Note: the PDK is modified. The flow below ran on ASAP7 with modified .lib files, in which the cells' delays, pin capacitances and power were randomly rescaled. The results are therefore not those of the original ASAP7. The other PDK files (.lef, .gds, wire RC) are unchanged.

<file path="src/rtl/key_debounce.sv">
// Two-flop synchronizer plus per-key debounce FSM for active-low push-buttons.
// key_out only changes after DEBOUNCE_CYCLES consecutive cycles at the new level.
//
//   state     | meaning
//   ST_STABLE | key_out matches synchronized input, counter idle at 0
//   ST_COUNT  | synchronized input differs from key_out, counting stable cycles
module key_debounce #(
    parameter int KEY_W           = 4,
    parameter int DEBOUNCE_CYCLES = 1_000_000,
    parameter int CNT_W           = 20
) (
    input  logic             sys_clk,
    input  logic             sys_rst,
    input  logic [KEY_W-1:0] key_in,
    output logic [KEY_W-1:0] key_out,
    output logic [KEY_W-1:0] key_press,
    output logic [KEY_W-1:0] key_release,
    output logic             key_any
);

    typedef enum logic {
        ST_STABLE = 1'b0,
        ST_COUNT  = 1'b1
    } state_t;

    localparam logic [CNT_W-1:0] CNT_LAST = CNT_W'(DEBOUNCE_CYCLES - 1);

    logic [KEY_W-1:0] sync1;
    logic [KEY_W-1:0] ks;
    state_t           state [KEY_W];
    logic [CNT_W-1:0] cnt   [KEY_W];

    always_ff @(posedge sys_clk) begin
        if (sys_rst) begin
            sync1       <= '1;
            ks          <= '1;
            key_out     <= '1;
            key_press   <= '0;
            key_release <= '0;
            for (int i = 0; i < KEY_W; i++) begin
                state[i] <= ST_STABLE;
                cnt[i]   <= '0;
            end
        end else begin
            sync1 <= key_in;
            ks    <= sync1;
            for (int i = 0; i < KEY_W; i++) begin
                key_press[i]   <= 1'b0;
                key_release[i] <= 1'b0;
                case (state[i])
                    ST_STABLE: begin
                        cnt[i] <= '0;
                        if (ks[i] != key_out[i]) begin
                            state[i] <= ST_COUNT;
                            cnt[i]   <= CNT_W'(1);
                        end
                    end
                    ST_COUNT: begin
                        // Any return to the old level is a bounce: restart from zero.
                        if (ks[i] == key_out[i]) begin
                            state[i] <= ST_STABLE;
                            cnt[i]   <= '0;
                        end else if (cnt[i] == CNT_LAST) begin
                            state[i]       <= ST_STABLE;
                            cnt[i]         <= '0;
                            key_out[i]     <= ks[i];
                            key_press[i]   <= ~ks[i];
                            key_release[i] <= ks[i];
                        end else begin
                            cnt[i] <= cnt[i] + CNT_W'(1);
                        end
                    end
                    default: begin
                        state[i] <= ST_STABLE;
                        cnt[i]   <= '0;
                    end
                endcase
            end
        end
    end

    assign key_any = ~&key_out;

endmodule

</file>
<file path="config.mk">
export PLATFORM = asap7
export DESIGN_NAME = key_debounce
export DESIGN_NICKNAME = d
export VERILOG_FILES = /design/src/rtl/key_debounce.sv
export SDC_FILE = /design/constraint.sdc
export NUM_CORES = 1
export LEC_CHECK = 0
export ABC_AREA = 1
export BC_NLDM_LIB_FILES = /design/modified/asap7sc7p5t_AO_RVT_FF_nldm_211120.lib /design/modified/asap7sc7p5t_INVBUF_RVT_FF_nldm_220122.lib /design/modified/asap7sc7p5t_OA_RVT_FF_nldm_211120.lib /design/modified/asap7sc7p5t_SIMPLE_RVT_FF_nldm_211120.lib /design/modified/asap7sc7p5t_SEQ_RVT_FF_nldm_220123.lib
export BUFFER_PORTS_ARGS = -buffer_cell BUFx4_ASAP7_75t_R
export CAP_MARGIN = 20
export CORE_UTILIZATION = 50
export CORNER = BC
export CTS_CLUSTER_DIAMETER = 8
export DETAILED_ROUTE_END_ITERATION = 12
export PLACE_DENSITY = 0.73
export SYNTH_ARGS = -nofsm -noshare
export SYNTH_HDL_FRONTEND = slang
export SYNTH_SLANG_ARGS = --single-unit
</file>
<file path="constraint.sdc">
# times in ps, capacitances in fF
create_clock -name sys_clk -period 175 [get_ports sys_clk]
set_input_delay 35 -clock sys_clk [delete_from_list [all_inputs] [get_ports sys_clk]]
set_output_delay 35 -clock sys_clk [all_outputs]
set_load 1 [all_outputs]
</file>
<file path="asap7_excerpts/config.mk">
# Some lines of asap7/config.mk
# A value set with ?= is a default, which the design's own settings replace.
export DONT_USE_CELLS          = *x1p*_ASAP7* *xp*_ASAP7*
export DONT_USE_CELLS          += SDF* ICG*
export IO_PLACER_H             ?= M4
export IO_PLACER_V             ?= M5
export MIN_ROUTING_LAYER       ?= M2
export MIN_CLK_ROUTING_LAYER   ?= M4
export MAX_ROUTING_LAYER       ?= M7
</file>
<file path="asap7_excerpts/tech.lef">
# Some lines of asap7/lef/asap7_tech_1x_201209.lef
LAYER M1
  TYPE ROUTING ;
  DIRECTION VERTICAL ;
  PITCH 0.036 ;
  WIDTH 0.018 ;
END M1
LAYER M2
  TYPE ROUTING ;
  DIRECTION HORIZONTAL ;
  WIDTH 0.018 ;
  PITCH 0.045 0.036 ;
END M2
LAYER M3
  TYPE ROUTING ;
  DIRECTION VERTICAL ;
  PITCH 0.036 ;
  WIDTH 0.018 ;
END M3
LAYER M4
  TYPE ROUTING ;
  DIRECTION HORIZONTAL ;
  PITCH 0.048 ;
  WIDTH 0.024 ;
END M4
LAYER M5
  TYPE ROUTING ;
  DIRECTION VERTICAL ;
  PITCH 0.048 ;
  WIDTH 0.024 ;
END M5
LAYER M6
  TYPE ROUTING ;
  DIRECTION HORIZONTAL ;
  PITCH 0.064 ;
  WIDTH 0.032 ;
END M6
LAYER M7
  TYPE ROUTING ;
  DIRECTION VERTICAL ;
  PITCH 0.064 ;
  WIDTH 0.032 ;
  TYPE ROUTING ;
  DIRECTION VERTICAL ;
END M7
# Some lines of asap7/lef/asap7sc7p5t_28_R_1x_220121a.lef
SITE asap7sc7p5t
  CLASS CORE ;
  SIZE 0.054 BY 0.270 ;
END asap7sc7p5t
</file>
<file path="asap7_excerpts/setRC.tcl">
# Some lines of asap7/setRC.tcl
# kohm/um and fF/um, for estimates until the routed wires are extracted.
set_layer_rc -layer M2 -resistance 4.62311E-02 -capacitance 1.84542E-01
set_layer_rc -layer M3 -resistance 3.63251E-02 -capacitance 1.53955E-01
set_layer_rc -layer M4 -resistance 2.03083E-02 -capacitance 1.89434E-01
set_layer_rc -layer M5 -resistance 1.93005E-02 -capacitance 1.71593E-01
set_layer_rc -layer M6 -resistance 1.18619E-02 -capacitance 1.76146E-01
set_layer_rc -layer M7 -resistance 1.25311E-02 -capacitance 1.47030E-01
set_wire_rc -signal -resistance 3.23151E-02 -capacitance 1.73323E-01
set_wire_rc -clock -resistance 5.13971E-02 -capacitance 1.44549E-01
</file>
<file path="asap7_excerpts/modified/cells.lib">
/* modified .lib (not the original values) */
/* Excerpt of the modified library that the flow read. It holds, for a selection of cell families,
   the type with the most instances after synthesis (run 1). Some cells of the worst setup path
   after synthesis (run 1) are included. Delay tables are given for some arcs of that path, cut to
   the rows and columns near its slews and loads. Further tables are examples, with their first few
   index points only. All files have the units and conditions of the first. Other cells, attributes
   and tables are omitted. */
/* /design/modified/asap7sc7p5t_AO_RVT_FF_nldm_211120.lib (modified) */
library (asap7sc7p5t_AO_RVT_FF_nldm_211120) {
  delay_model : table_lookup;
  capacitive_load_unit (1,ff);
  leakage_power_unit : "1pW";
  time_unit : "1ps";
  voltage_unit : "1V";
  nom_voltage : 0.77;
  lu_table_template (delay_template_7x7_x1) {
    variable_1 : input_net_transition;
    variable_2 : total_output_net_capacitance;
  }
  power_lut_template (power_template_7x7_x1) {
    variable_1 : input_transition_time;
    variable_2 : total_output_net_capacitance;
  }
  cell (AO21x2_ASAP7_75t_R) {
    area : 0.10206;
    pin (Y) {
      direction : output;
      function : "(A1 * A2) + (B)";
      max_capacitance : 92.16;
      timing () {
        related_pin : "A2";
        timing_sense : positive_unate;
        timing_type : combinational;
        cell_fall (delay_template_7x7_x1) {
          index_1 ("5, 10, 20");
          index_2 ("1.44, 2.88, 5.76");
          values ( \
            "13.5548, 15.5569, 18.8822", \
            "14.6297, 16.6324, 19.9703", \
            "17.0971, 19.0728, 22.392" \
          );
        }
      }
    }
    pin (A1) {
      direction : input;
      capacitance : 0.632028;
      rise_capacitance : 0.632028;
      fall_capacitance : 0.625165;
    }
    pin (A2) {
      direction : input;
      capacitance : 0.648269;
      rise_capacitance : 0.648192;
      fall_capacitance : 0.648269;
    }
    pin (B) {
      direction : input;
      capacitance : 0.648527;
      rise_capacitance : 0.641188;
      fall_capacitance : 0.648527;
    }
  }
  cell (AOI21x1_ASAP7_75t_R) {
    area : 0.11664;
    leakage_power () {
      value : 143.811;
    }
    pin (Y) {
      direction : output;
      function : "(!A1 * !B) + (!A2 * !B)";
      max_capacitance : 23.04;
      internal_power () {
        related_pin : "B";
        when : "(!A1 * !A2)";
        rise_power (power_template_7x7_x1) {
          index_1 ("5, 10, 20");
          index_2 ("0.36, 0.72, 1.44");
          values ( \
            "0.25984, 0.263666, 0.267642", \
            "0.255467, 0.25759, 0.261334", \
            "0.258863, 0.259622, 0.260985" \
          );
        }
      }
    }
    pin (A1) {
      direction : input;
      capacitance : 1.26459;
      rise_capacitance : 1.24775;
      fall_capacitance : 1.26459;
    }
    pin (A2) {
      direction : input;
      capacitance : 1.11157;
      rise_capacitance : 1.11062;
      fall_capacitance : 1.11157;
    }
    pin (B) {
      direction : input;
      capacitance : 1.26645;
      rise_capacitance : 1.26645;
      fall_capacitance : 1.26391;
    }
  }
}
/* /design/modified/asap7sc7p5t_INVBUF_RVT_FF_nldm_220122.lib (modified) */
library (asap7sc7p5t_INVBUF_RVT_FF_nldm_211120) {
  lu_table_template (delay_template_7x7_x1) {
    variable_1 : input_net_transition;
    variable_2 : total_output_net_capacitance;
  }
  cell (BUFx12f_ASAP7_75t_R) {
    area : 0.26244;
    pin (Y) {
      direction : output;
      function : "A";
      max_capacitance : 368.64;
      timing () {
        related_pin : "A";
        timing_sense : positive_unate;
        timing_type : combinational;
        cell_fall (delay_template_7x7_x1) {
          index_1 ("5, 10, 20");
          index_2 ("11.52, 23.04, 46.08");
          values ( \
            "14.8388, 17.9283, 23.4555", \
            "16.5392, 19.6521, 25.1431", \
            "19.744, 22.8753, 28.3813" \
          );
        }
      }
    }
    pin (A) {
      direction : input;
      capacitance : 2.26352;
      rise_capacitance : 2.26352;
      fall_capacitance : 2.25931;
    }
  }
  cell (BUFx2_ASAP7_75t_R) {
    area : 0.0729;
    leakage_power () {
      value : 178.306;
    }
    pin (Y) {
      direction : output;
      function : "A";
      max_capacitance : 92.16;
    }
    pin (A) {
      direction : input;
      capacitance : 0.502027;
      rise_capacitance : 0.502027;
      fall_capacitance : 0.501734;
    }
  }
  cell (INVx1_ASAP7_75t_R) {
    area : 0.04374;
    leakage_power () {
      value : 50.2289;
    }
    pin (Y) {
      direction : output;
      function : "!A";
      max_capacitance : 46.08;
    }
    pin (A) {
      direction : input;
      capacitance : 0.540136;
      rise_capacitance : 0.540106;
      fall_capacitance : 0.540136;
    }
  }
  cell (INVx4_ASAP7_75t_R) {
    area : 0.08748;
    pin (Y) {
      direction : output;
      function : "!A";
      max_capacitance : 184.32;
      timing () {
        related_pin : "A";
        timing_sense : negative_unate;
        timing_type : combinational;
        cell_fall (delay_template_7x7_x1) {
          index_1 ("20, 40");
          index_2 ("2.88, 5.76");
          values ( \
            "7.77181, 10.8394", \
            "9.72437, 13.8684" \
          );
        }
      }
    }
    pin (A) {
      direction : input;
      capacitance : 2.04871;
      rise_capacitance : 2.04871;
      fall_capacitance : 2.04579;
    }
  }
}
/* /design/modified/asap7sc7p5t_OA_RVT_FF_nldm_211120.lib (modified) */
library (asap7sc7p5t_OA_RVT_FF_nldm_211120) {
  lu_table_template (delay_template_7x7_x1) {
    variable_1 : input_net_transition;
    variable_2 : total_output_net_capacitance;
  }
  cell (OAI21x1_ASAP7_75t_R) {
    area : 0.11664;
    leakage_power () {
      value : 94.3218;
    }
    pin (Y) {
      direction : output;
      function : "(!A1 * !A2) + (!B)";
      max_capacitance : 46.08;
      timing () {
        related_pin : "A1";
        timing_sense : negative_unate;
        timing_type : combinational;
        cell_rise (delay_template_7x7_x1) {
          index_1 ("5, 10, 20");
          index_2 ("0.72, 1.44");
          values ( \
            "10.2925, 12.8791", \
            "12.3249, 14.8708", \
            "15.7166, 18.8656" \
          );
        }
      }
    }
    pin (A1) {
      direction : input;
      capacitance : 1.1029;
      rise_capacitance : 1.1029;
      fall_capacitance : 1.09018;
    }
    pin (A2) {
      direction : input;
      capacitance : 0.960239;
      rise_capacitance : 0.959073;
      fall_capacitance : 0.960239;
    }
    pin (B) {
      direction : input;
      capacitance : 1.22721;
      rise_capacitance : 1.22666;
      fall_capacitance : 1.22721;
    }
  }
}
/* /design/modified/asap7sc7p5t_SIMPLE_RVT_FF_nldm_211120.lib (modified) */
library (asap7sc7p5t_SIMPLE_RVT_FF_nldm_250407) {
  lu_table_template (delay_template_7x7) {
    variable_1 : input_net_transition;
    variable_2 : total_output_net_capacitance;
  }
  power_lut_template (power_template_7x7) {
    variable_1 : input_transition_time;
    variable_2 : total_output_net_capacitance;
  }
  cell (AND3x1_ASAP7_75t_R) {
    area : 0.08748;
    cell_leakage_power : 90.2752;
    leakage_power () {
      value : 90.2752;
    }
    pin (Y) {
      direction : output;
      function : "(A * B * C)";
      max_capacitance : 46.08;
      timing () {
        related_pin : "A";
        timing_sense : positive_unate;
        timing_type : combinational;
        cell_fall (delay_template_7x7) {
          index_1 ("20, 40, 80");
          index_2 ("0.72, 1.44");
          values ( \
            "14.8478, 16.913", \
            "18.2393, 20.3861", \
            "22.7392, 25.0451" \
          );
        }
      }
      internal_power () {
        related_pin : "C";
        rise_power (power_template_7x7) {
          index_1 ("5, 10");
          index_2 ("0.72, 1.44, 2.88");
          values ( \
            "0.37661, 0.386837, 0.399179", \
            "0.365505, 0.375622, 0.388002" \
          );
        }
      }
    }
    pin (A) {
      direction : input;
      capacitance : 0.646789;
      rise_capacitance : 0.645898;
      fall_capacitance : 0.646789;
    }
    pin (B) {
      direction : input;
      capacitance : 0.606323;
      rise_capacitance : 0.606323;
      fall_capacitance : 0.595263;
    }
    pin (C) {
      direction : input;
      capacitance : 0.638963;
      rise_capacitance : 0.638963;
      fall_capacitance : 0.627143;
    }
  }
  cell (NAND2x1_ASAP7_75t_R) {
    area : 0.08748;
    cell_leakage_power : 142.394;
    leakage_power () {
      value : 142.394;
    }
    pin (Y) {
      direction : output;
      function : "(!A) + (!B)";
      max_capacitance : 46.08;
    }
    pin (A) {
      direction : input;
      capacitance : 0.873974;
      rise_capacitance : 0.873974;
      fall_capacitance : 0.846701;
    }
    pin (B) {
      direction : input;
      capacitance : 0.875246;
      rise_capacitance : 0.873941;
      fall_capacitance : 0.875246;
    }
  }
  cell (NAND2x2_ASAP7_75t_R) {
    area : 0.1458;
    pin (Y) {
      direction : output;
      function : "(!A) + (!B)";
      max_capacitance : 92.16;
      timing () {
        related_pin : "B";
        timing_sense : negative_unate;
        timing_type : combinational;
        cell_rise (delay_template_7x7) {
          index_1 ("5, 10, 20");
          index_2 ("1.44, 2.88, 5.76, 11.52");
          values ( \
            "7.80134, 10.3843, 15.2927, 24.8064", \
            "9.74525, 12.3515, 17.2833, 26.8605", \
            "12.5095, 15.9467, 21.4241, 31.0329" \
          );
        }
      }
    }
    pin (A) {
      direction : input;
      capacitance : 1.70026;
      rise_capacitance : 1.70026;
      fall_capacitance : 1.64931;
    }
    pin (B) {
      direction : input;
      capacitance : 1.79963;
      rise_capacitance : 1.79654;
      fall_capacitance : 1.79963;
    }
  }
  cell (NOR2x1_ASAP7_75t_R) {
    area : 0.08748;
    cell_leakage_power : 76.6077;
    leakage_power () {
      value : 76.6077;
    }
    pin (Y) {
      direction : output;
      function : "(!A * !B)";
      max_capacitance : 46.08;
    }
    pin (A) {
      direction : input;
      capacitance : 0.99139;
      rise_capacitance : 0.958003;
      fall_capacitance : 0.99139;
    }
    pin (B) {
      direction : input;
      capacitance : 1.00481;
      rise_capacitance : 1.00481;
      fall_capacitance : 1.00303;
    }
  }
  cell (NOR2x2_ASAP7_75t_R) {
    area : 0.1458;
    pin (Y) {
      direction : output;
      function : "(!A * !B)";
      max_capacitance : 92.16;
      timing () {
        related_pin : "A";
        timing_sense : negative_unate;
        timing_type : combinational;
        cell_fall (delay_template_7x7) {
          index_1 ("20, 40, 80");
          index_2 ("2.88, 5.76");
          values ( \
            "16.0146, 20.7721", \
            "20.6745, 26.8475", \
            "26.8776, 35.0005" \
          );
        }
      }
    }
    pin (A) {
      direction : input;
      capacitance : 1.91856;
      rise_capacitance : 1.85529;
      fall_capacitance : 1.91856;
    }
    pin (B) {
      direction : input;
      capacitance : 2.02619;
      rise_capacitance : 2.02619;
      fall_capacitance : 2.02235;
    }
  }
  cell (OR4x1_ASAP7_75t_R) {
    area : 0.10206;
    cell_leakage_power : 127.02;
    leakage_power () {
      value : 127.02;
    }
    pin (Y) {
      direction : output;
      function : "(A) + (B) + (C) + (D)";
      max_capacitance : 46.08;
      timing () {
        related_pin : "A";
        timing_sense : positive_unate;
        timing_type : combinational;
        cell_rise (delay_template_7x7) {
          index_1 ("5, 10, 20");
          index_2 ("0.72, 1.44");
          values ( \
            "9.66634, 11.6622", \
            "11.0475, 13.0457", \
            "12.9514, 14.9894" \
          );
        }
      }
    }
    pin (A) {
      direction : input;
      capacitance : 0.643791;
      rise_capacitance : 0.643791;
      fall_capacitance : 0.642272;
    }
    pin (B) {
      direction : input;
      capacitance : 0.601372;
      rise_capacitance : 0.590101;
      fall_capacitance : 0.601372;
    }
    pin (C) {
      direction : input;
      capacitance : 0.600087;
      rise_capacitance : 0.587673;
      fall_capacitance : 0.600087;
    }
    pin (D) {
      direction : input;
      capacitance : 0.617834;
      rise_capacitance : 0.604337;
      fall_capacitance : 0.617834;
    }
  }
  cell (XOR2x2_ASAP7_75t_R) {
    area : 0.16038;
    cell_leakage_power : 225.54;
    leakage_power () {
      value : 225.54;
    }
    pin (Y) {
      direction : output;
      function : "(A * !B) + (!A * B)";
      max_capacitance : 92.16;
      timing () {
        related_pin : "A";
        timing_sense : non_unate;
        timing_type : combinational;
        cell_rise (delay_template_7x7) {
          index_1 ("5, 10, 20");
          index_2 ("1.44, 2.88");
          values ( \
            "21.3585, 23.7489", \
            "22.7152, 25.1094", \
            "25.0748, 27.471" \
          );
        }
      }
    }
    pin (A) {
      direction : input;
      capacitance : 0.906202;
      rise_capacitance : 0.836034;
      fall_capacitance : 0.906202;
    }
    pin (B) {
      direction : input;
      capacitance : 0.984383;
      rise_capacitance : 0.984383;
      fall_capacitance : 0.978432;
    }
  }
}
/* /design/modified/asap7sc7p5t_SEQ_RVT_FF_nldm_220123.lib (modified) */
library (asap7sc7p5t_SEQ_RVT_FF_nldm_220123) {
  lu_table_template (delay_template_7x7) {
    variable_1 : input_net_transition;
    variable_2 : total_output_net_capacitance;
  }
  power_lut_template (passive_power_template_7x1) {
    variable_1 : input_transition_time;
  }
  cell (DFFHQNx1_ASAP7_75t_R) {
    area : 0.2916;
    leakage_power () {
      value : 188.373;
    }
    pin (QN) {
      direction : output;
      function : "IQN";
      max_capacitance : 46.08;
      timing () {
        related_pin : "CLK";
        timing_sense : non_unate;
        timing_type : rising_edge;
        cell_rise (delay_template_7x7) {
          index_1 ("5, 10");
          index_2 ("2.88, 5.76, 11.52");
          values ( \
            "41.6822, 50.6165, 66.2556", \
            "43.1908, 52.1451, 67.7971" \
          );
        }
      }
    }
    pin (CLK) {
      direction : input;
      capacitance : 0.54289;
      rise_capacitance : 0.538147;
      fall_capacitance : 0.54289;
      internal_power () {
        when : "(!D * !QN)";
        fall_power (passive_power_template_7x1) {
          index_1 ("5, 10");
          values ( \
            "0.744537, 0.738527" \
          );
        }
      }
    }
    pin (D) {
      direction : input;
      capacitance : 0.646204;
      rise_capacitance : 0.646204;
      fall_capacitance : 0.644026;
    }
    ff (IQN,IQNN) {
      clocked_on : "CLK";
      next_state : "!D";
    }
  }
}
</file>
The following results are with the modified .lib, not the original.
== The excerpt's cells in the synthesized netlist (run 1) ==
{| class="wikitable"
|+ Cells by type
! library cell !! count !! area of all instances (um^2)
|-
| DFFHQNx1 || 104 || 30.326
|-
| INVx1 || 90 || 3.937
|-
| AND3x1 || 56 || 4.899
|-
| NOR2x1 || 53 || 4.636
|-
| NAND2x1 || 46 || 4.024
|-
| AOI21x1 || 41 || 4.782
|-
| OR4x1 || 21 || 2.143
|-
| XOR2x2 || 16 || 2.566
|-
| BUFx2 || 6 || 0.437
|-
| NAND2x2 || 5 || 0.729
|-
| OAI21x1 || 5 || 0.583
|-
| NOR2x2 || 3 || 0.437
|-
| BUFx12f || 2 || 0.525
|-
| AO21x2 || 1 || 0.102
|-
| INVx4 || 1 || 0.087
|-
| types not in the excerpt (17) || 129 || 13.793
|-
| all cells || 579 || 74.008
|}

== Worst setup path after synthesis (run 1), arc by arc ==
OpenSTA, ideal clock, no wires.

* Path type: register -> register
* Clock arrival at the launching flip-flop: 0.0 ps

{| class="wikitable"
|+ Arc by arc
! library cell !! arc !! edges !! input transition (ps) !! fanout !! output load (fF) !! cell delay (ps) !! output arrival (ps)
|-
| DFFHQNx1 || CLK -> QN || rise -> rise || 0.0 || 3 || 2.96 || 40.4 || 40.4
|-
| NOR2x2 || A -> Y || rise -> fall || 25.8 || 5 || 4.09 || 19.5 || 59.9
|-
| AND3x1 || A -> Y || fall -> fall || 22.6 || 1 || 1.16 || 16.5 || 76.5
|-
| BUFx6f || A -> Y || fall -> fall || 8.8 || 8 || 8.66 || 16.9 || 93.4
|-
| NAND2x2 || B -> Y || fall -> rise || 11.4 || 3 || 3.61 || 14.1 || 107.5
|-
| INVx4 || A -> Y || rise -> fall || 22.1 || 4 || 2.96 || 8.1 || 115.6
|-
| AO21x2 || A2 -> Y || fall -> fall || 9.5 || 1 || 2.26 || 15.7 || 131.3
|-
| BUFx12f || A -> Y || fall -> fall || 8.3 || 10 || 12.11 || 16.1 || 147.4
|-
| BUFx12f || A -> Y || fall -> fall || 10.2 || 10 || 13.11 || 17.0 || 164.4
|-
| AOI211x1 || B -> Y || fall -> rise || 10.8 || 1 || 0.65 || 8.4 || 172.8
|}

* Arrival: 172.8 ps
* Required time: 160.2 ps
* Setup slack: -12.6 ps

The following results are with the modified .lib, not the original.
==> flow_summary_export.csv, run 1 <==
group,metric,value,unit
status,run_status,"complete, but fails checks",
status,violations,"setup timing",
routing,firstDrtPassIters,4,
cells_and_area,layout-drive-gt1-share,37.64,%
synthesis,yosys_warnings,1,
power_and_ir_drop,power_switching,330.6,µW
synthesis,synth_top_area_share,40.98,%
routing,routedWlPerCell,1.476,µm
placement,dp_hpwl,897.6,µm
global_routing,grt_max_degree,17,
setup_path,critPathCaptureType,"output port",
synthesis,synth_area_leaders,"DFFHQNx1, AND3x1, AOI21x1, NOR2x1, NAND2x1",
power_and_ir_drop,clkPwrFrac,33.6,%
power_and_ir_drop,power_leakage,0.1098,µW
sta,period_minus_slack,188.9,ps
global_routing,grtUsageTotal,7.585,%
routing,post-route-drc-count,0,
setup_path,cp-start-kind,"flop",
placement,port_buffers,18,
sta,relSlewSlack,82.57,%
clock_network,htreeDepth,3,
sta,rsz0062_at_grt,"true",
setup_path,critPathMaxStageDelay,40,ps
placement,gp_congestion,0.5712,
sta,worst_slew_pin_slew,55.76,ps
clock_network,ctsLongestPathBuffers,2,
cells_and_area,fin_nets,713,
setup_path,r2r_setup_slack,-0.1,ps
power_and_ir_drop,combPwrFrac,2.0,%
synthesis,synthAdderAreaFrac,0,%
setup_path,cp_max_fo,2,
placement,dp_cells,758,
setup_path,cp_cell_sequence,"BUFx3 > OR4x1 > BUFx4f",
clock_network,cts_sinks,104,
sta,fin_crit_sh,107.9,%
global_routing,first_global_vias,4815,
setup_path,setup.worst_path.class,"flop to output port",
global_routing,gr-total-overflow,0,
setup_path,ff2ff_path_depth,8,
clock_network,clkLatencyLatePin,52,ps
synthesis,synth_nets,585,
synthesis,ys_ff_latch,104,
power_and_ir_drop,swShare,23.30,%
clock_network,cts-root-buf,"BUFx4",
synthesis,synth_cells,579,
power_and_ir_drop,internal_power,1088,µW
sta,max_freq,5295,MHz
power_and_ir_drop,ir_drop,0.004692,V
routing,ant_nets,0,
sta,whs,12.24,ps
sta,setup_ws,-13.86,ps
power_and_ir_drop,p_total,1419,µW
setup_path,cp_data_required_time,140,ps
routing,post_drt_via_cell_ratio,6.138,
worst_hold_path,hold_depth,3,
clock_network,clk_pin_slew,24,ps
floorplanning,die_w,14.17,µm
synthesis,yosys.area_share.simple,34.32,%
synthesis,synth-xor-area-share,4.984,%
global_routing,grt_pass1_wl,2.008,mm
sta,setup_viol,3,
routing,vias,4910,
setup_path,slowest_stage,"DFFHQNx1",
floorplanning,rows,44,
synthesis,synth_compound_gate_area_share,12.19,%
run,cap_violations,0,
synthesis,dominantRegCellSynth,"DFFHQNx1",
cells_and_area,final_area,91.93,µm²
synthesis,synth-seq-area-share,40.98,%
floorplanning,ios,19,
cells_and_area,post-route-util,63.97,%
synthesis,post-synth-top-count-cell,"DFFHQNx1",
routing,drt_wl_total,1.181,mm
synthesis,yosysTopAreaCell,"DFFHQNx1",
sta,maxSlewViolCount,0,
cells_and_area,fin_cells,800,
routing,drt_iter0_drc,97,
sta,hold_viol,0,
synthesis,synth_cell_types,32,
synthesis,async_flop_share,0,%
power_and_ir_drop,p_per_area,15440,nW/µm²
sta,skew,3.403,ps
placement,placed_area,85.63,µm²
cells_and_area,nFillCells,722,
floorplanning,die_h,14.17,µm
synthesis,synth_common_cells,"DFFHQNx1, INVx1, AND3x1",
synthesis,syn_avg_cell_area,0.1278,µm²
clock_network,cts_tree,"built",
synthesis,syn_area,74.01,µm²
floorplanning,core_area,143.7,µm²
floorplanning,initial_core_util,51.50,%
clock_network,cts_buffers,9,
floorplanning,die_area,200.7,µm²
setup_path,critPathArrivalTime,154,ps
worst_hold_path,min_path_type,"input port to flop",
synthesis,synth_comb_area_leader,"simple AND/OR/NAND/NOR gates",
power_and_ir_drop,seq_power_share,64.4,%
cells_and_area,num_antenna_cells,0,
cells_and_area,syn_to_final_growth,24.21,%
## critical path: cells and delay by family, from the launching register on
family        cells  cell delay, ps
flops             1              40
buf+inv           2              33
simple gates      1              28
## through the flow
stage	setup TNS (ps)	worst slack (ps)
after detailed placement	-153.6	-6.126
after global placement	-129.1	-5.243
after global routing	-176.3	-19.33
final	-20.68	-13.86
after floorplan	-151.9	-10.98
after CTS	-31.27	-13.48
## logic make-up after synthesis
| group | after synthesis |
|---|---|
| buffers and inverters | 106 |
| xor gates and xnor gates | 23 |
| AOI/OAI and AO/OA | 81 |
| DFF | 104 |
| and+or+nand+nor | 265 |
## power by group through the flow
stage | registers (µW) | clock network (µW) | logic [µW]
floorplan | 952 | 0 | 14.2
global placement | 951 | 0 | 25.0
detailed placement | 951 | 0 | 25.3
CTS | 914 | 482 | 27.0
global route | 914 | 505 | 30.1
finish | 914 | 477 | 28.5
## layer usage
layer / track usage (%) / wire length, µm / part of all wire (%) / up-vias
M7: 0 / 0 / 0 / -
M6: 0 / 0 / 0 / 0
M5: 2.774 / 35 / 3.0 / 0
M4: 1.833 / 64 / 5.4 / 29
M3: 15.68 / 607 / 51 / 155
M2: 16.53 / 473 / 40 / 2605
M1: - / - / - / 2121
## cell usage in the layout (no fill, tap or decap), types with 2 or more instances in the layout
cell / Yosys / layout
DFFHQNx1: 104 / 103
BUFx3: 3 / 90
INVx1: 90 / 79
AND3x1: 56 / 53
NOR2x1: 53 / 48
AOI21x1: 41 / 41
NAND2x1: 46 / 39
AND2x2: 37 / 31
AO21x1: 28 / 28
BUFx4: 0 / 23
OR4x1: 21 / 20
BUFx6f: 1 / 17
XOR2x2: 16 / 16
OR2x2: 14 / 14
NAND2x2: 5 / 12
AND4x1: 11 / 10
INVx2: 3 / 9
NOR2x2: 3 / 8
XNOR2x2: 7 / 7
AND2x4: 0 / 6
NAND3x1: 6 / 6
INVx3: 0 / 5
AOI211x1: 5 / 5
OAI21x1: 5 / 5
INVx4: 1 / 4
NOR3x2: 1 / 4
OR5x1: 4 / 4
BUFx2: 6 / 4
OR4x2: 1 / 2
AND3x2: 0 / 2
OR3x1: 2 / 2
INVx5: 0 / 2
BUFx4f: 0 / 2
BUFx12f: 2 / 2
## area by class of cell
class	count	area (µm²)	area share (%)
multi-input cells	369	39.73	43.22
flip-flops and latches	104	30.34	33.01
repair buffers	129	12.83	13.96
inverters	94	4.549	4.948
well taps	88	2.566	2.791
clock buffers	10	1.239	1.348
clock inverters	6	0.6707	0.7296
## flip-flops by register name, summed over array words and instances (netlist names)
name	cells
key_out	4
sync1	4
key_release	4
ks	4
cnt	80
key_press	4
state	4
## worst paths after layout
path | start | endpoint
setup / recovery | key_out[2]$_SDFFE_PP1P_ | key_any
setup reg to reg | key_out[2]$_SDFFE_PP1P_ | cnt[2][11]$_SDFF_PN0_
hold / removal | key_in[1] | sync1[1]$_SDFF_PP1_
hold reg to reg | sync1[0]$_SDFF_PP1_ | ks[0]$_SDFF_PP1_
## what timing repair did
| action | CTS | global route |
|---|---|---|
| endpoints found under the hold margin | 4 | 0 |
| cloned | 0 | 3 |
| setup endpoints to repair | 11 | 57 |
| setup buffers | 10 | 11 |
| pin swaps | 5 | 18 |
| hold buffers | 4 | 0 |
| gates resized for setup | 18 | 40 |
No activity file was read; power rests on OpenSTA's default activity.
==> run 2: changes to the inputs <==
--- a/config.mk
+++ b/config.mk
@@ -14,6 +14,7 @@
 export CTS_CLUSTER_DIAMETER = 8
 export DETAILED_ROUTE_END_ITERATION = 12
 export PLACE_DENSITY = 0.73
+export SETUP_SLACK_MARGIN = 50.0
 export SYNTH_ARGS = -nofsm -noshare
 export SYNTH_HDL_FRONTEND = slang
 export SYNTH_SLANG_ARGS = --single-unit
The following results are with the modified .lib, not the original.
==> run 2 against run 1 <==
Effect of this change:
- the run still ends with setup timing unresolved
- sequential share of layout area decreased by 2.1 points
- die area unchanged
- cell count increased by 3.3%
- clock power is 9.6% higher
- register-to-register slack got worse by 12 ps
- via count rose by 4.6%
- critical path depth unchanged
- core utilization up 4.4 points
- final area increased by 6.9%
- routed wire length is 9.1% higher
- critical path type unchanged
- highest routed layer unchanged
==> flow_summary_export.csv, run 2 (synthesized netlist as in run 1, its figures left out) <==
group,metric,value,unit
run,cap_violations,0,
global_routing,grtUsageTotal,8.290,%
power_and_ir_drop,internal_power,1106,µW
worst_hold_path,min_path_type,"input port to flop",
sta,period_minus_slack,190.8,ps
clock_network,clk_pin_slew,26,ps
global_routing,grt_pass1_wl,2.147,mm
cells_and_area,final_common_cell,"BUFx3",
floorplanning,die_w,14.17,µm
routing,post_drt_via_cell_ratio,6.215,
setup_path,ff2ff_path_depth,9,
sta,max_freq,5241,MHz
sta,fin_tns_setup,-202.0,ps
routing,drt_iter0_drc,60,
routing,wirelength_m2,501,µm
cells_and_area,largest_reg_flops,80,
clock_network,cts-root-buf,"BUFx4",
power_and_ir_drop,seq_power_share,62.2,%
clock_network,cts_buffers,9,
cells_and_area,num_antenna_cells,0,
sta,worst_slew_pin_slew,54.37,ps
setup_path,cp_max_fo,2,
sta,skew,3.728,ps
floorplanning,rows,44,
routing,dr_wl_m3,687,µm
sta,rsz0062_at_grt,"true",
worst_hold_path,hp-start,"key_in[2]",
placement,port_buffers,18,
setup_path,cp-start-kind,"flop",
clock_network,cts_sinks,104,
setup_path,cp_data_required_time,140,ps
cells_and_area,syn_to_final_growth,32.80,%
floorplanning,die_h,14.17,µm
routing,ant_nets,0,
power_and_ir_drop,combPwrFrac,2.2,%
placement,dp_hpwl,881.1,µm
clock_network,htreeDepth,3,
global_routing,gr-total-overflow,0,
worst_hold_path,hold_depth,3,
setup_path,r2r_setup_slack,-12,ps
setup_path,r2r_end,"cnt[0][2]$_SDFF_PN0_",
sta,setup_ws,-15.80,ps
power_and_ir_drop,power_switching,363.4,µW
placement,placed_area,86.31,µm²
power_and_ir_drop,swShare,24.73,%
routing,vias,5134,
clock_network,clkLatencyLatePin,54,ps
floorplanning,initial_core_util,51.50,%
placement,gp_congestion,0.5130,
routing,firstDrtPassIters,4,
placement,dp_cells,754,
sta,fin_crit_sh,109.0,%
setup_path,setup.worst_path.class,"flop to output port",
cells_and_area,fin_cells,826,
power_and_ir_drop,clkPwrFrac,35.6,%
sta,hold_viol,0,
cells_and_area,post-route-util,68.39,%
power_and_ir_drop,p_per_area,14950,nW/µm²
floorplanning,die_area,200.7,µm²
status,violations,"setup timing",
clock_network,cts_tree,"built",
sta,maxSlewViolCount,0,
worst_hold_path,min_to,"sync1[2]$_SDFF_PP1_",
power_and_ir_drop,p_total,1470,µW
sta,relSlewSlack,83.01,%
global_routing,grt_max_degree,19,
status,run_status,"complete, but fails checks",
cells_and_area,layout-drive-gt1-share,43.36,%
routing,post-route-drc-count,0,
setup_path,critPathCaptureType,"output port",
power_and_ir_drop,power_leakage,0.1217,µW
cells_and_area,final_area,98.28,µm²
clock_network,ctsLongestPathBuffers,2,
routing,routed-wl-m4,74,µm
floorplanning,ios,19,
cells_and_area,final_cell_mix,"BUFx3, DFFHQNx1, INVx1, AND3x1, AOI21x1",
power_and_ir_drop,ir_drop,0.004488,V
cells_and_area,fin_nets,739,
cells_and_area,largest-register,"cnt",
setup_path,critPathArrivalTime,156,ps
routing,routedWlPerCell,1.561,µm
setup_path,reg2reg_from,"key_out[0]$_SDFFE_PP1P_",
floorplanning,core_area,143.7,µm²
sta,setup_viol,39,
routing,drt_wl_total,1.289,mm
global_routing,first_global_vias,5077,
run 2: cell types whose count changed in the layout (fill, tap and decap cells not counted), moves of 9 or more:
cell and delta:
NOR2x1 -9, BUFx3 +15, BUFx4 -9, BUFx6f +16
AND3x4 +9, AND2x4 +10, AND2x2 -10, NOR2x2 +9
run 2: timing repair:
item,in CTS,in global routing
resized for setup,88,16
hold buffers,4,0
setup buffers,36,13
pin swaps,51,25
gates cloned,3,0
hold endpoints to repair,4,0
setup endpoints to repair,109,109
run 2: critical path: stages (launching register included):
cell and delay [ps]:
DFFHQNx1 41, BUFx3 17, OR4x1 27, BUFx4f 15
run 2: layer usage:
metal | up-vias | part of all wire, % | track usage, %
M7 | - | 0 | 0
M6 | 0 | 0 | 0
M5 | 0 | 1.9 | 2.690
M4 | 24 | 5.7 | 1.732
M3 | 159 | 53 | 17.94
M2 | 2779 | 39 | 17.66
M1 | 2172 | - | -
run 2: cell type report:
class	instances	area, µm²
Clock buffer	10	1.239
Clock inverter	6	1.735
Fill cell	672	45.42
Inverter	94	4.695
Multi-Input combinational cell	369	41.99
Sequential cell	104	30.33
Tap cell	88	2.566
Timing Repair Buffer	155	15.73
run 2: power groups by stage:
stage          clock network (µW)  logic (µW)  registers (µW)
6_report                      523        32.5             914
5_1_grt                       555        34.0             915
4_1_cts                       529        30.8             914
3_5_place_dp                    0        26.8             951
3_3_place_gp                    0        26.5             951
2_1_floorplan                   0        14.5             952
run 2: through the flow:
step / hold WS, ps / worst slack, ps
2_1_floorplan: 30.71 / -10.98
5_1_grt: 6.671 / -25.29
4_1_cts: 9.552 / -17.23
3_3_place_gp: 31.33 / -12.16
6_report: 11.40 / -15.80
3_5_place_dp: 31.70 / -14.21
run 2: worst max-delay path by stage:
stage,start,endpoint,depth (start not counted),slack (ps)
floorplan,cnt[0][0]$_SDFF_PN0_,cnt[0][8]$_SDFF_PN0_,9,-11
CTS,key_out[3]$_SDFFE_PP1P_,key_any,3,-17
detailed placement,cnt[0][2]$_SDFF_PN0_,cnt[0][15]$_SDFF_PN0_,6,-14
global placement,cnt[0][1]$_SDFF_PN0_,cnt[0][15]$_SDFF_PN0_,6,-12
finish,key_out[0]$_SDFFE_PP1P_,key_any,3,-16
global route,key_out[0]$_SDFFE_PP1P_,key_any,3,-25
==> run 3: changes to the inputs <==
--- a/config.mk
+++ b/config.mk
@@ -13,7 +13,7 @@
 export CORNER = BC
 export CTS_CLUSTER_DIAMETER = 8
 export DETAILED_ROUTE_END_ITERATION = 12
-export PLACE_DENSITY = 0.73
+export PLACE_DENSITY = 0.71
 export SETUP_SLACK_MARGIN = 50.0
 export SYNTH_ARGS = -nofsm -noshare
 export SYNTH_HDL_FRONTEND = slang
The following results are with the modified .lib, not the original.
==> run 3 against run 2 <==
Effect of this change:
- the flow still finishes with violations (setup timing)
- largest power group unchanged
- global-route usage is 0.43 points lower
- routed wire length decreased by 5.3%
- maximum frequency up 3.2%
- sequential share of layout area rose by 0.29 points
- power down 0.67%
==> flow_summary_export.csv, run 3 (synthesized netlist as in run 1, its figures left out) <==
group,metric,value,unit
setup_path,critPathArrivalTime,150,ps
cells_and_area,post-route-util,67.80,%
routing,firstDrtPassIters,2,
cells_and_area,nFillCells,703,
run,cap_violations,0,
setup_path,r2r_setup_slack,-5,ps
global_routing,grtUsageTotal,7.858,%
sta,hold_viol,0,
routing,vias,5054,
setup_path,cp_max_fo,2,
sta,skew,3.489,ps
clock_network,clkLatencyLatePin,52,ps
power_and_ir_drop,seq_power_share,62.6,%
power_and_ir_drop,combPwrFrac,2.2,%
power_and_ir_drop,ir_drop,0.004723,V
sta,period_minus_slack,184.8,ps
cells_and_area,final_common_cell,"BUFx3",
status,run_status,"complete, but fails checks",
floorplanning,initial_core_util,51.50,%
setup_path,critPathMaxStageDelay,40,ps
power_and_ir_drop,p_per_area,14990,nW/µm²
global_routing,gr-total-overflow,0,
worst_hold_path,hold_depth,3,
setup_path,ff2ff_path_depth,8,
worst_hold_path,hp-start,"key_in[2]",
clock_network,cts_buffers,9,
clock_network,cts_sinks,104,
global_routing,grt_max_degree,17,
worst_hold_path,min_path_type,"input port to flop",
clock_network,cts-root-buf,"BUFx4",
worst_hold_path,min_to,"sync1[2]$_SDFF_PP1_",
sta,maxSlewViolCount,0,
sta,relSlewSlack,83.58,%
clock_network,clk_pin_slew,24,ps
power_and_ir_drop,p_total,1460,µW
floorplanning,die_h,14.17,µm
placement,dp_hpwl,870.2,µm
setup_path,setup.worst_path.class,"flop to output port",
global_routing,first_global_vias,5030,
clock_network,ctsLongestPathBuffers,2,
floorplanning,die_w,14.17,µm
sta,worst_slew_pin_slew,52.56,ps
sta,rsz0062_at_grt,"true",
routing,drt_iter0_drc,81,
power_and_ir_drop,swShare,22.83,%
routing,drt_wl_total,1.221,mm
routing,post_drt_via_cell_ratio,6.075,
routing,post-route-drc-count,0,
setup_path,cp-start-kind,"flop",
cells_and_area,layout-drive-gt1-share,43.15,%
placement,placed_area,86.75,µm²
clock_network,htreeDepth,3,
status,violations,"setup timing",
power_and_ir_drop,power_switching,333.4,µW
floorplanning,rows,44,
power_and_ir_drop,clkPwrFrac,35.2,%
cells_and_area,fin_nets,745,
setup_path,r2r_end,"cnt[0][0]$_SDFF_PN0_",
floorplanning,die_area,200.7,µm²
floorplanning,core_area,143.7,µm²
cells_and_area,syn_to_final_growth,31.64,%
sta,fin_crit_sh,105.6,%
placement,gp_congestion,0.5263,
cells_and_area,final_cell_mix,"BUFx3, DFFHQNx1, INVx1, AND3x1, AOI21x1",
cells_and_area,largest-register,"cnt",
setup_path,cp_cell_sequence,"BUFx3 > OR4x1 > BUFx4f",
cells_and_area,final_area,97.42,µm²
cells_and_area,largest_reg_flops,80,
sta,max_freq,5411,MHz
setup_path,slowest_stage,"DFFHQNx1",
setup_path,reg2reg_from,"key_out[0]$_SDFFE_PP1P_",
cells_and_area,num_antenna_cells,0,
clock_network,cts_tree,"built",
power_and_ir_drop,internal_power,1127,µW
setup_path,cp_data_required_time,140,ps
setup_path,critPathCaptureType,"output port",
power_and_ir_drop,power_leakage,0.1217,µW
routing,ant_nets,0,
floorplanning,ios,19,
routing,routedWlPerCell,1.468,µm
sta,setup_ws,-9.801,ps
placement,port_buffers,18,
global_routing,grt_pass1_wl,2.082,mm
sta,setup_viol,7,
-- run 3: cell types whose count changed in the layout (fill, tap and decap cells not counted), sizes merged --
cell,change
CKINVDC,-4
INV,+3
BUF,+7
-- run 3: layout make-up --
type | instances | area, µm² | share of cell area, %
clock buffer | 11 | 1.560 | 1.601
clock inverter | 5 | 0.5832 | 0.5986
inverter | 94 | 4.622 | 4.744
multi-input combinational | 369 | 41.73 | 42.83
sequential | 104 | 30.34 | 31.14
tap | 88 | 2.566 | 2.634
timing repair buffer | 161 | 16.02 | 16.45
-- run 3: worst max-delay path, delay by kind of cell, from the launching register on --
kind                   cells  cell delay, ps
buffers and inverters      2              31
flip-flops                 1              40
AND/OR/NAND/NOR            1              26
-- run 3: power by group through the flow --
stage          clock, µW  combinational, µW  sequential [µW]
3_3_place_gp           0               25.8              951
2_1_floorplan          0               14.5              952
6_report             514               31.7              914
4_1_cts              519               29.5              914
5_1_grt              546               33.2              915
3_5_place_dp           0               26.1              952
-- run 3: worst max path at each step --
stage	startpoint	endpoint	slack [ps]	cells past startpoint
3_3_place_gp	cnt[0][0]$_SDFF_PN0_	cnt[0][15]$_SDFF_PN0_	-6	6
3_5_place_dp	cnt[0][0]$_SDFF_PN0_	cnt[0][15]$_SDFF_PN0_	-6	6
5_1_grt	key_out[0]$_SDFFE_PP1P_	key_any	-16	3
2_1_floorplan	cnt[0][0]$_SDFF_PN0_	cnt[0][8]$_SDFF_PN0_	-11	9
4_1_cts	key_out[2]$_SDFFE_PP1P_	key_any	-11	3
6_report	key_out[0]$_SDFFE_PP1P_	key_any	-10	3
-- run 3: what timing repair did --
action	in CTS	in global routing
pin swaps	52	26
resized for setup	75	7
hold buffers	2	2
endpoints found under the setup margin	109	109
endpoints found under the hold margin	2	2
cloned	1	0
setup buffers	41	9
-- run 3: metrics by stage --
stage | std cells | TNS (ps) | hold slack (ps) | setup WS (ps)
finish | 832 | -28.02 | 13.74 | -9.801
global route | 832 | -191.9 | 10.29 | -16.39
CTS | 821 | -27.92 | 0.03118 | -10.77
detailed placement | 761 | -79.68 | 31.73 | -5.999
global placement | 761 | -56.57 | 30.89 | -5.561
floorplan | 579 | -165.2 | 30.71 | -10.98
-- run 3: layer usage --
metal,GRT usage [%],up-vias,wire length (µm)
M1,-,2185,-
M2,17.12,2723,496
M3,16.77,124,639
M4,1.652,22,59
M5,2.417,0,25
M6,0,0,0
M7,0,-,0
